### src/rtl/div_pkg.sv
// Shared definitions for the sequential restoring divider.
//   state_t        : controller states (IDLE, CALC, DONE)
//   DIV_W_DEFAULT  : default operand width, matching the 2x2 multiplier product
//   cnt_w()        : width of the bit counter for a given operand width
package div_pkg;

    typedef enum logic [1:0] {
        IDLE = 2'd0,
        CALC = 2'd1,
        DONE = 2'd2
    } state_t;

    localparam int DIV_W_DEFAULT = 4;

    // Counter runs 0..WIDTH-1; never narrower than one bit.
    function automatic int cnt_w(input int w);
        return (w <= 2) ? 1 : $clog2(w);
    endfunction

endpackage

### src/rtl/div_step.sv
// One combinational restoring-division step.
//   rem_i     : partial remainder before the step (always < divisor_i)
//   bit_i     : next dividend bit shifted in at the bottom
//   divisor_i : divisor
//   rem_o     : partial remainder after the step
//   qbit_o    : quotient bit produced by the step
module div_step #(
    parameter int WIDTH = 4
) (
    input  logic [WIDTH-1:0] rem_i,
    input  logic             bit_i,
    input  logic [WIDTH-1:0] divisor_i,
    output logic [WIDTH-1:0] rem_o,
    output logic             qbit_o
);

    logic [WIDTH:0] shifted;

    always_comb begin
        shifted = {rem_i, bit_i};
        // A non-negative trial difference is exactly shifted >= divisor.
        qbit_o  = (shifted >= {1'b0, divisor_i});
        // Since rem_i < divisor_i, a successful subtraction always fits in
        // WIDTH bits, and a restored value never has its top bit set.
        rem_o   = qbit_o ? WIDTH'(shifted - {1'b0, divisor_i})
                         : shifted[WIDTH-1:0];
    end

endmodule

### src/rtl/seq_div.sv
// Multi-cycle restoring unsigned divider, one quotient bit per clock.
//   clk, rst_n            : clock, synchronous active-low reset
//   in_valid / in_ready   : operand handshake (dividend, divisor)
//   out_valid / out_ready : result handshake (quotient, remainder, div_by_zero)
// Divide by zero skips the iteration and returns all-ones / dividend with
// div_by_zero set. Only one operation is in flight at a time.
module seq_div
    import div_pkg::*;
#(
    parameter int WIDTH = DIV_W_DEFAULT
) (
    input  logic             clk,
    input  logic             rst_n,
    input  logic             in_valid,
    output logic             in_ready,
    input  logic [WIDTH-1:0] dividend,
    input  logic [WIDTH-1:0] divisor,
    output logic             out_valid,
    input  logic             out_ready,
    output logic [WIDTH-1:0] quotient,
    output logic [WIDTH-1:0] remainder,
    output logic             div_by_zero
);

    localparam int               CNT_W    = cnt_w(WIDTH);
    localparam logic [CNT_W-1:0] CNT_LAST = CNT_W'(WIDTH - 1);

    state_t           state_q;
    logic [CNT_W-1:0] cnt_q;
    logic [WIDTH-1:0] rem_q;
    logic [WIDTH-1:0] quot_q;
    logic [WIDTH-1:0] dvsr_q;
    logic [WIDTH-1:0] quotient_q;
    logic [WIDTH-1:0] remainder_q;
    logic             dbz_q;
    logic             in_ready_q;
    logic             out_valid_q;

    logic [WIDTH-1:0] rem_d;
    logic             qbit_d;
    logic [WIDTH-1:0] quot_d;

    // quot_q doubles as the dividend shift register: its MSB feeds the step
    // and the new quotient bit enters at the LSB.
    div_step #(
        .WIDTH(WIDTH)
    ) u_step (
        .rem_i    (rem_q),
        .bit_i    (quot_q[WIDTH-1]),
        .divisor_i(dvsr_q),
        .rem_o    (rem_d),
        .qbit_o   (qbit_d)
    );

    always_comb begin
        quot_d = {quot_q[WIDTH-2:0], qbit_d};
    end

    always_ff @(posedge clk) begin
        if (!rst_n) begin
            state_q     <= IDLE;
            cnt_q       <= '0;
            quotient_q  <= '0;
            remainder_q <= '0;
            dbz_q       <= 1'b0;
            in_ready_q  <= 1'b1;
            out_valid_q <= 1'b0;
        end else begin
            case (state_q)
                IDLE: begin
                    if (in_valid) begin
                        in_ready_q <= 1'b0;
                        if (divisor == '0) begin
                            quotient_q  <= '1;
                            remainder_q <= dividend;
                            dbz_q       <= 1'b1;
                            out_valid_q <= 1'b1;
                            state_q     <= DONE;
                        end else begin
                            rem_q   <= '0;
                            quot_q  <= dividend;
                            dvsr_q  <= divisor;
                            cnt_q   <= '0;
                            state_q <= CALC;
                        end
                    end
                end

                CALC: begin
                    rem_q  <= rem_d;
                    quot_q <= quot_d;
                    cnt_q  <= cnt_q + CNT_W'(1);
                    // Results become visible only when the last bit is done.
                    if (cnt_q == CNT_LAST) begin
                        quotient_q  <= quot_d;
                        remainder_q <= rem_d;
                        dbz_q       <= 1'b0;
                        out_valid_q <= 1'b1;
                        state_q     <= DONE;
                    end
                end

                DONE: begin
                    if (out_ready) begin
                        out_valid_q <= 1'b0;
                        dbz_q       <= 1'b0;
                        in_ready_q  <= 1'b1;
                        state_q     <= IDLE;
                    end
                end

                default: begin
                    out_valid_q <= 1'b0;
                    in_ready_q  <= 1'b1;
                    state_q     <= IDLE;
                end
            endcase
        end
    end

    assign in_ready    = in_ready_q;
    assign out_valid   = out_valid_q;
    assign quotient    = quotient_q;
    assign remainder   = remainder_q;
    assign div_by_zero = dbz_q;

endmodule
### config.mk
export PLATFORM = asap7
export DESIGN_NAME = seq_div
export DESIGN_NICKNAME = d
export VERILOG_FILES = /design/src/rtl/div_pkg.sv /design/src/rtl/div_step.sv /design/src/rtl/seq_div.sv
export SDC_FILE = /design/constraint.sdc
export NUM_CORES = 1
export LEC_CHECK = 0
export BUFFER_PORTS_ARGS = -buffer_cell BUFx2_ASAP7_75t_R
export CAP_MARGIN = 20
export CORE_MARGIN = 1
export CORE_UTILIZATION = 51
export CORNER = WC
export DETAILED_ROUTE_END_ITERATION = 10
export PLACE_DENSITY_LB_ADDON = 0.12
export REMOVE_ABC_BUFFERS = 1
export SETUP_SLACK_MARGIN = 40.0
export SLEW_MARGIN = 25
export SYNTH_ARGS = -nofsm -noshare
export SYNTH_HDL_FRONTEND = slang
export SYNTH_HIERARCHICAL = 1
export SYNTH_MINIMUM_KEEP_SIZE = 0
export SYNTH_SLANG_ARGS = --single-unit
### constraint.sdc
# times in ps, capacitances in fF
create_clock -name clk -period 510 [get_ports clk]
set_input_delay 25.5 -clock clk [delete_from_list [all_inputs] [get_ports clk]]
set_output_delay 25.5 -clock clk [all_outputs]
set_load 3 [all_outputs]
* Word-level counts from Yosys, hierarchy flattened *
Index checks and enable logic that the tools add are counted.

operators by class
  shifts and indexed selects = 0
  muxes and demuxes = 33
  reduce and logical (&&, ||, !) cells = 12
  equality and inequality tests = 8
  multipliers = 0
  div/mod/pow operators = 0
  bitwise logic cells = 2
  $lt $le $gt $ge = 1
  add/sub/neg operators = 2

operators by type and width
  cell                 number
  $mux 4               11
  $pmux 4 s2           4
  $reduce_and 4->1     4
  $mux 2               6
  $ne 2x2->1 const B   5
  $pmux 1 s3           3
  $reduce_and 3->1     3
  $mux 1               7
  $pmux 2 s3           1
  $ge 5x4->1           1
  $reduce_and 5->1     1
  $eq 2x2->1 const B   2
  $logic_not 4->1      1
  $pmux 2 s2           1
  $sub 4x4->4          1
  $reduce_bool 3->1    1
  $add 2x1->2 const B  1
  $eq 2x1->1 const B   1
  $logic_not 2->1      1
  $not 1->1            2
  $reduce_bool 2->1    1

storage, ports and cells
  logic and storage cells = 68
  ROM bits = 0
  bits in registers = 27
  output and inout port bits = 11
  input bits = 12
  memory bits (writable) = 0
  latch bits = 0
  memories kept = 0

* Depth between registers and ports, before layout *
Gate-level depths: netlist of the first run.

  depth after elaboration = 4
  mapped depth = 11
  gate-level depth less buffers = 10

* Hierarchy *
The synthesis of the first run kept the hierarchy.

by module, submodules not included
  module    cells each  times used  sequential area each (um^2)  area an instance (um^2)
  seq_div   160         1           7.873                        19.843
  div_step  30          1           0.000                        2.960

* Worst setup path after synthesis of the first run *
OpenSTA, ideal clock, no wires.

  path kind = register to register
  start point = register quot_q[3]
  end point = register remainder_q[0], in the netlist remainder[0]
  setup time = 26.8 ps
  buffers on the path = 1
  required time = 483.2 ps
  slack = 20.2 ps
  clock period less this slack = 489.8 ps
  arrival time = 462.9 ps
  stages on the path, launching flop included = 12
  cells stage by stage = DFFHQNx1 -> INVx1 -> INVx2 -> OA211x2 -> OA222x2 -> OA21x2 -> OR2x2 -> AOI22x1 -> AND3x1 -> AO21x1 -> OA211x2 -> BUFx6f

on the way
  word-level cells in the longest chain between the ends = 4
  elaborated cells between the ends (all ways) = 5
  classes of those cells = 1 x add/sub; 1 x order compare; 3 x mux

RTL lines
  element                                           line                            text
  start: declaration                                seq_div.sv:31                   logic [WIDTH-1:0] quot_q;
  start signal: assignment                          seq_div.sv:81                   quot_q <= dividend;
  start signal: assignment                          seq_div.sv:91                   quot_q <= quot_d;
  $sub 4x4->4 / $ge 5x4->1 (equally long branches)  div_step.sv:25, div_step.sv:22
  $mux 4 (*)                                        div_step.sv:25                  rem_o = qbit_o ? WIDTH'(shifted - {1'b0, divisor_i})
  via rem_d[0]                                      seq_div.sv:39                   logic [WIDTH-1:0] rem_d;
  $mux 4 (*)                                        seq_div.sv:94                   if (cnt_q == CNT_LAST) begin
  $pmux 4 s2 (*)                                    seq_div.sv:69                   case (state_q)
  end signal: assignment                            seq_div.sv:75                   remainder_q <= dividend;
  end signal: assignment                            seq_div.sv:96                   remainder_q <= rem_d;
  end: declaration                                  seq_div.sv:34                   logic [WIDTH-1:0] remainder_q;

Mark *: on every way through the listed nets, which the timed path passes. The rest lies on a longest branch. The select of a mux whose other input is x is not followed.
A chain may end at the register's enable or synchronous reset.

* Worst setup path in the final report of the first run *
Same ends and word-level chain as after synthesis.

==> flow_summary.json, run 1 <==
{
  "synth.most_common_cell": "INVx1",
  "fmax_ghz": 2.13,
  "dr.pass1.iters": 2,
  "cts.clk_slew.worst_paths_ps": 72,
  "ys_types": 32,
  "portBuffers": 22,
  "cp_num_buf_inv": 2,
  "rows": 24,
  "final_cell_area_um2": 26.2,
  "synthTopCellsByCount": "INVx1 (36), DFFHQNx1 (27), AO21x1 (20)",
  "period_share_pct": 92.2,
  "dpl_cell_area_um2": 24.3,
  "async_flop_share_pct": 0,
  "relSlewSlack_pct": 56.0,
  "wl_per_cell_um": 1.54,
  "grt_overflow": 0,
  "ir_worst_vdd_mv": 1.78,
  "cp_max_fo": 3,
  "synth-seq-cells": 27,
  "outcome": "completed",
  "antenna_left": 0,
  "syn_avg_cell_area_um2": 0.120,
  "hold-worst-slack_ps": 8.07,
  "drc": 0,
  "cts-htree-levels": 1,
  "diodes": 0,
  "fp.dieW_um": 8.69,
  "drv_cap": 0,
  "gp_congestion": 0.499,
  "grt_max_degree": 16,
  "power.density_nw_per_um2": 5580,
  "synthCells": 190,
  "synth_area_leader_cell": "DFFHQNx1",
  "synth_top_area_share_pct": 34.5,
  "start_util_pct": 53.0,
  "multiInputGateArea_um2": 11.6,
  "grt_first_pass_wirelength_um": 706,
  "yosysSeqAreaShare_pct": 34.5,
  "syn_to_final_growth_pct": 14.9,
  "worst_path_max_delay_cell": "DFFHQNx1",
  "maxSlewViolCount": 0,
  "yosys_most_used_dff": "DFFHQNx1",
  "cts_tree": "built",
  "rsz0062_at_grt": "yes",
  "startpoint_type": "flip-flop",
  "holdCritPathClass": "in -> reg",
  "root_buffer": "BUFx2",
  "ys_top_cells_by_area": "DFFHQNx1 (35%), AO21x1 (7.7%), OA211x2 (7.7%)",
  "drtIter0Drc": 47,
  "finalSetupViolations": 0,
  "via_per_inst": 6.24,
  "grt_usage_pct": 7.11,
  "drive_above_1_share_pct": 39.5,
  "setup_slack_ps": 39.6,
  "cts_sinks": 27,
  "cts.path.max_buffers": 2,
  "coreArea_um2": 43.0,
  "die_y_um": 8.69,
  "dieArea_um2": 75.4,
  "hold_violations": 0,
  "wirelength_um": 414,
  "insertion_delay_ps": 76,
  "regArea_um2": 7.87,
  "crit_type": "reg -> reg",
  "crit_required_ps": 571,
  "final_nets": 234,
  "crit_path_end_kind": "flip-flop",
  "syn_area_um2": 22.8,
  "crit_family": "compound AO/OA/AOI/OAI gates",
  "tightest_slew_ps": 141,
  "yosysWarnings": 33,
  "p_leak_nw": 308,
  "via_count": 1672,
  "clock_skew_ps": 9.33,
  "fin_setup_tns_ps": 0,
  "io_pins": 23,
  "hpwl_um": 317,
  "cts_buffers": 3,
  "n_fill_cell": 267,
  "crit_path_cell_trace": "INVx1 -> INVx2 -> OA211x2 -> OA222x2 -> OA21x2 -> OR2x2 -> AOI22x1 -> AND3x1 -> AO21x1 -> OA211x2",
  "dp_slack_ps": 24.6,
  "max_stage_delay_ps": 95,
  "cpMostUsedCell": "OA211x2",
  "worstPathArrival_ps": 531,
  "grt_pass1_vias": 1704,
  "period_needed_ps": 470
}
routing by layer:
layer	track usage, %	up-vias	routed length [µm]
M1	-	692	-
M4	1.89	28	28
M3	15.7	78	217
M2	13.8	874	147
M5	2.94	0	20
M6	0	0	0
M7	0	-	0
worst min-delay path, stage by stage:
cell	delay, ps
BUFx2	26
AO21x1	31
OA21x2	35
placed cells by master, fill, tap and decap left out, types with 3 or more instances in the layout:
cell and n:
NAND2x1 8, DFFHQNx1 27, NAND2x2 3, AOI21x1 4
OR3x1 8, NOR2x1 6, AND4x1 7, AND3x1 7
OAI21x1 5, AND2x2 3, INVx1 32, BUFx2 42
INVx2 7, AO21x1 20, OA21x2 6, OA211x2 15
layout make-up:
type | count | area share [%]
tap | 48 | 5.34
sequential | 27 | 30.1
timing repair buffer | 41 | 11.7
multi-input combinational | 109 | 44.4
inverter | 39 | 6.90
clock buffer | 4 | 1.61
sequential cells by signal (all words and copies together) (netlist names):
signal / cells
quotient: 4
state_q: 2
out_valid: 1
cnt_q: 2
quot_q: 4
remainder: 4
rem_q: 4
dvsr_q: 4
div_by_zero: 1
in_ready: 1
final timing paths:
path | depth (start not counted) | slack, ps | start | endpoint
max reg2reg | 10 | 40 | quot_q[3] | remainder[0]
min reg2reg | 1 | 84 | quot_q[1] | quot_q[1]
max | 10 | 40 | quot_q[3] | remainder[0]
min | 3 | 8 | dividend[0] | quot_q[0]
power breakdown:
group | switching, W | internal (W) | total [W] | leakage, nW
registers | 0.00000398 | 0.0000584 | 0.0000625 | 75.2
clock network | 0.0000144 | 0.0000113 | 0.0000257 | 7.07
logic | 0.0000282 | 0.0000296 | 0.0000580 | 226
metrics by stage:
step	util, %	power [W]	cells
CTS	60.2	0.000145	265
floorplan	-	0.000108	175
finish	60.9	0.000146	268
global placement	56.6	0.000114	247
global route	60.9	0.000152	268
detailed placement	56.6	0.000116	247
logic make-up (layout without fill, tap and decap cells):
logic type,count (synthesis),in the layout,synth area share [%]
compound gates,58,58,28.3
xor+xnor,2,2,1.41
fa+ha+maj,1,1,0.895
buf+inv,54,84,14.8
flops,27,27,34.5
simple gates,48,48,20.1
timing repair:
action                     4_1_cts  5_1_grt
hold endpoints to repair         6        1
setup buffers                    5        2
setup endpoints to repair        4        5
hold buffers                     9        1
pin swaps                        1        5
resized for setup                2        3
Note: power is estimated with default switching activity, not from simulation.
==> inputs of run 2 (changes only) <==
Settings changed: CELL_PAD_IN_SITES_DETAIL_PLACEMENT set to 0, CELL_PAD_IN_SITES_GLOBAL_PLACEMENT set to 2, CORE_UTILIZATION 51 to 37.
==> run 2 against run 1 <==
  * Highest routed layer unchanged
  * Critical path depth stayed put
  * Design area decreased by 0.67%
  * Largest cell class unchanged
  * Cell count up 2.2%
==> flow_summary.json, run 2 (synthesized netlist as in run 1, its figures left out) <==
{
  "hpwl_um": 334,
  "grt_usage_pct": 5.45,
  "wirelength_um": 434,
  "grt_max_degree": 16,
  "gp_congestion": 0.538,
  "drv_cap": 0,
  "dp_slack_ps": 27.4,
  "via_per_inst": 5.96,
  "final_nets": 232,
  "worst_path_max_delay_cell": "DFFHQNx1",
  "cts.clk_slew.worst_paths_ps": 72,
  "die_y_um": 9.85,
  "max_stage_delay_ps": 94,
  "holdCritStartpoint": "dividend[0]",
  "relSlewSlack_pct": 51.7,
  "p_leak_nw": 298,
  "crit_required_ps": 572,
  "period_needed_ps": 464,
  "tightest_slew_ps": 155,
  "dp.cells": 256,
  "wl_m2_um": 209,
  "finalSetupViolations": 0,
  "holdCritPathClass": "in -> reg",
  "dieArea_um2": 97.0,
  "layout_common_cells": "BUFx2 (43), INVx1 (35), DFFHQNx1 (27)",
  "start_util_pct": 38.8,
  "grt_first_pass_wirelength_um": 694,
  "via_count": 1632,
  "cts_sinks": 27,
  "n_fill_cell": 341,
  "io_pins": 23,
  "routed-wl-m4_um": 27,
  "drc": 0,
  "insertion_delay_ps": 76,
  "min_to": "quot_q[0]",
  "rows": 28,
  "r2r-start": "quot_q[3]",
  "crit_type": "reg -> reg",
  "antenna_left": 0,
  "crit_path_end_kind": "flip-flop",
  "portBuffers": 22,
  "layout.cells.non_filler": 274,
  "drive_above_1_share_pct": 37.6,
  "layout_commonest_cell": "BUFx2",
  "grt_pass1_vias": 1555,
  "dr.pass1.iters": 2,
  "startpoint_type": "flip-flop",
  "rsz0062_at_grt": "yes",
  "grt_util_m3_pct": 10.2,
  "r2r_slack_ps": 46,
  "power_w": 0.000139,
  "busiest_layer": "M2",
  "cp_max_fo": 4,
  "clock_skew_ps": 8.12,
  "cts-htree-levels": 1,
  "setup_slack_ps": 45.8,
  "grt_overflow": 0,
  "maxSlewViolCount": 0,
  "diodes": 0,
  "ir_worst_vdd_mv": 1.05,
  "fin_setup_tns_ps": 0,
  "syn_to_final_growth_pct": 14.1,
  "fmax_ghz": 2.15,
  "cts.path.max_buffers": 2,
  "drtIter0Drc": 21,
  "wl_m3_um": 189,
  "holdPathStages": 3,
  "m4_usage_pct": 1.75,
  "fp.dieW_um": 9.85,
  "period_share_pct": 91.0,
  "worstRegToRegCells": 10,
  "final_cell_area_um2": 26.0,
  "power.density_nw_per_um2": 5340,
  "cpMostUsedCell": "OA211x2",
  "grt_use_m2_pct": 13.1,
  "hold_violations": 0,
  "coreArea_um2": 58.8,
  "worstReg2RegEnd": "remainder[0]",
  "crit_path_cell_trace": "INVx1 -> INVx2 -> OA211x2 -> OA222x2 -> OA21x2 -> OR2x2 -> AOI22x1 -> AND3x1 -> AO21x1 -> OA211x2",
  "cts_buffers": 3,
  "dpl_cell_area_um2": 24.6,
  "cts_tree": "built",
  "outcome": "completed",
  "wl_per_cell_um": 1.58,
  "root_buffer": "BUFx2",
  "worstPathArrival_ps": 527
}
run 2: cell count changes in the layout (fill, tap and decap cells not counted):
cell / before / now
INVx2: 7 / 4
INVx1: 32 / 35
BUFx3: 1 / 0
BUFx2: 42 / 43
BUFx6f: 1 / 0
BUFx10: 1 / 0
run 2: cell type report:
type,count,area (µm²),share of cell area (%)
multi-input combinational,109,11.6,44.7
sequential,27,7.87,30.3
clock buffer,4,0.292,1.12
tap,56,1.63,6.27
inverter,39,1.76,6.78
timing repair buffer,39,2.84,10.9
run 2: how the worst max path moves through the flow:
stage	from	to	slack, ps
5_1_grt	quot_q[3]	remainder[0]	35
2_1_floorplan	quot_q[3]	remainder[0]	42
4_1_cts	dvsr_q[0]	remainder[0]	43
3_5_place_dp	quot_q[3]	remainder[0]	27
6_report	quot_q[3]	remainder[0]	46
3_3_place_gp	quot_q[3]	remainder[0]	33
run 2: repair_timing:
item / 4_1_cts / 5_1_grt
resized for setup: 0 / 2
setup endpoints to repair: 5 / 5
endpoints found under the hold margin: 6 / 0
pin swaps: 1 / 4
setup buffers: 3 / 2
hold buffers: 9 / 0
run 2: worst max-delay path, delay by kind of cell (launching register included):
family          cells  cell delay, ps
buf+inv             2              41
flops               1              94
simple gates        2              82
compound gates      6             234
run 2: per-stage QoR:
stage	utilization, %	hold slack, ps
after floorplan	-	18.8
after CTS	43.9	3.00
after global placement	41.9	65.4
final	44.3	4.80
after detailed placement	41.9	66.2
after global routing	44.3	0.872
run 2: where the power goes:
group / switching (W) / leakage, nW / internal, W / total (W)
Sequential: 0.00000350 / 75.2 / 0.0000584 / 0.0000620
Clock: 0.0000146 / 3.77 / 0.00000626 / 0.0000209
Combinational: 0.0000281 / 219 / 0.0000278 / 0.0000562
Total: 0.0000462 / 298 / 0.0000925 / 0.000139
run 2: per-layer routing:
metal  vias up  part of all wire (%)
M4          10                   6.2
M2         878                    48
M3          56                    44
M5           0                   2.1
M1         688                     -
M7           -                     0
M6           0                     0
==> inputs of run 3 (changes only) <==
Settings changed: CELL_PAD_IN_SITES_DETAIL_PLACEMENT 0 to not set, CELL_PAD_IN_SITES_GLOBAL_PLACEMENT 2 to not set, CORE_ASPECT_RATIO set to 1.5, CORE_UTILIZATION 37 to 51.
==> run 3 against run 2 <==
  * Routed wire length shrank 4.4%
  * Non-clock buffer count grew 5
  * Worst setup slack lost 7.1 ps
  * Hold slack lost 1.3 ps
  * Clock power grew 30%
==> flow_summary.json, run 3 (synthesized netlist as in run 1, its figures left out) <==
{
  "switching_share_pct": 32.5,
  "grt_max_degree": 16,
  "regArea_um2": 7.87,
  "cts_sinks": 27,
  "period_needed_ps": 471,
  "dieArea_um2": 76.0,
  "grt_overflow": 0,
  "final_cell_area_um2": 26.7,
  "dp.cells": 259,
  "worstReg2RegEnd": "remainder[0]",
  "io_pins": 23,
  "p_leak_nw": 309,
  "insertion_delay_ps": 80,
  "portBuffers": 22,
  "tightest_slew_ps": 171,
  "drtIter0Drc": 67,
  "layout_commonest_cell": "BUFx2",
  "cts_tree": "built",
  "holdCritStartpoint": "dividend[0]",
  "root_buffer": "BUFx2",
  "dr.pass1.iters": 2,
  "die_y_um": 10.2,
  "wl_m2_um": 148,
  "layout_common_cells": "BUFx2 (46), INVx1 (31), DFFHQNx1 (27)",
  "crit_path_end_kind": "flip-flop",
  "via_count": 1706,
  "n_fill_cell": 254,
  "period_share_pct": 92.4,
  "cts-htree-levels": 1,
  "grt_pass1_vias": 1652,
  "switching_power_w": 0.0000478,
  "min_to": "quot_q[0]",
  "cts.path.max_buffers": 2,
  "routed-wl-m4_um": 21,
  "crit_required_ps": 577,
  "cp_max_fo": 4,
  "r2r_slack_ps": 39,
  "multiInputGateArea_um2": 11.6,
  "hold_violations": 0,
  "rows": 30,
  "routed.top_layer": "M5",
  "fin_setup_tns_ps": 0,
  "drv_cap": 0,
  "diodes": 0,
  "maxSlewViolCount": 0,
  "syn_to_final_growth_pct": 17.1,
  "antenna_left": 0,
  "grt_first_pass_wirelength_um": 694,
  "power_w": 0.000147,
  "drc": 0,
  "dpl_cell_area_um2": 24.7,
  "via_per_inst": 6.03,
  "clock_power_share_pct": 18.5,
  "holdCritPathClass": "in -> reg",
  "fmax_ghz": 2.12,
  "r2r-start": "rem_q[0]",
  "power.density_nw_per_um2": 5510,
  "holdPathStages": 3,
  "ir_worst_vdd_mv": 2.29,
  "layout.cells.non_filler": 283,
  "p_int_w": 0.0000990,
  "relSlewSlack_pct": 46.7,
  "startpoint_type": "flip-flop",
  "combPwrFrac_pct": 39.1,
  "start_util_pct": 52.1,
  "fp.dieW_um": 7.46,
  "rsz0062_at_grt": "yes",
  "crit_type": "reg -> reg",
  "final_nets": 237,
  "cts.clk_slew.worst_paths_ps": 78,
  "wirelength_um": 415,
  "grt_usage_pct": 6.92,
  "gp_congestion": 0.499,
  "worstPathArrival_ps": 539,
  "hpwl_um": 324,
  "wl_m3_um": 232,
  "clock_skew_ps": 8.63,
  "finalSetupViolations": 0,
  "cts_buffers": 3,
  "seqPwrFrac_pct": 42.4,
  "worstRegToRegCells": 10,
  "wl_per_cell_um": 1.47,
  "drive_above_1_share_pct": 40.8,
  "outcome": "completed",
  "coreArea_um2": 43.7
}
==> run 3: cell types whose count changed in the layout (fill, tap and decap cells not counted) <==
cell,before,now
INVx1,35,31
INVx2,4,8
BUFx2,43,46
BUFx10,0,1
BUFx3,0,1
==> run 3: worst max-delay path, stage by stage, from the launching register on <==
cell and delay [ps]:
DFFHQNx1 98, INVx2 30, INVx2 16, OA211x2 50
OA222x2 50, OA21x2 42, OR2x2 39, AOI22x1 21
AND3x1 46, AO21x1 28, OA211x2 39
==> run 3: power groups by stage <==
stage | clock [W] | combinational (W) | sequential [W]
global placement | 0 | 0.0000499 | 0.0000643
global route | 0.0000283 | 0.0000604 | 0.0000628
detailed placement | 0 | 0.0000509 | 0.0000644
CTS | 0.0000270 | 0.0000545 | 0.0000623
floorplan | 0 | 0.0000438 | 0.0000642
finish | 0.0000272 | 0.0000575 | 0.0000624
==> run 3: layout make-up <==
class / instances / share of cell area, %
multi-input cells: 109 / 43.5
well taps: 60 / 6.55
clock buffers: 4 / 1.58
flip-flops and latches: 27 / 29.5
repair buffers: 44 / 12.1
inverters: 39 / 6.82
==> run 3: metal layers <==
| metal | global-route usage (%) | vias up |
|---|---|---|
| M2 | 13.4 | 931 |
| M4 | 1.22 | 16 |
| M7 | 0 | - |
| M6 | 0 | 0 |
| M5 | 2.62 | 0 |
| M1 | - | 698 |
| M3 | 16.0 | 61 |
==> run 3: per-stage QoR <==
| step | hold WS (ps) | utilization, % | setup WS, ps |
|---|---|---|---|
| final | 3.46 | 61.1 | 38.6 |
| after global routing | 1.16 | 61.1 | 26.8 |
| after CTS | 0.0820 | 59.6 | 40.3 |
| after detailed placement | 66.8 | 56.4 | 24.5 |
| after global placement | 65.9 | 56.4 | 36.9 |
| after floorplan | 18.8 | - | 42.2 |
==> run 3: how the worst max path moves through the flow <==
| stage | from | end | slack (ps) |
|---|---|---|---|
| after floorplan | quot_q[3] | remainder[0] | 42 |
| after global placement | quot_q[3] | remainder[0] | 37 |
| after detailed placement | quot_q[3] | remainder[0] | 25 |
| after CTS | rem_q[0] | remainder[0] | 40 |
| after global routing | rem_q[0] | rem_q[0] | 27 |
| final | rem_q[0] | remainder[0] | 39 |
==> run 3: what timing repair did <==
action / CTS / global route
endpoints found under the setup margin: 4 / 7
resized for setup: 1 / 5
setup buffers: 4 / 4
pin swaps: 1 / 6
hold buffers: 9 / 3
endpoints found under the hold margin: 6 / 3
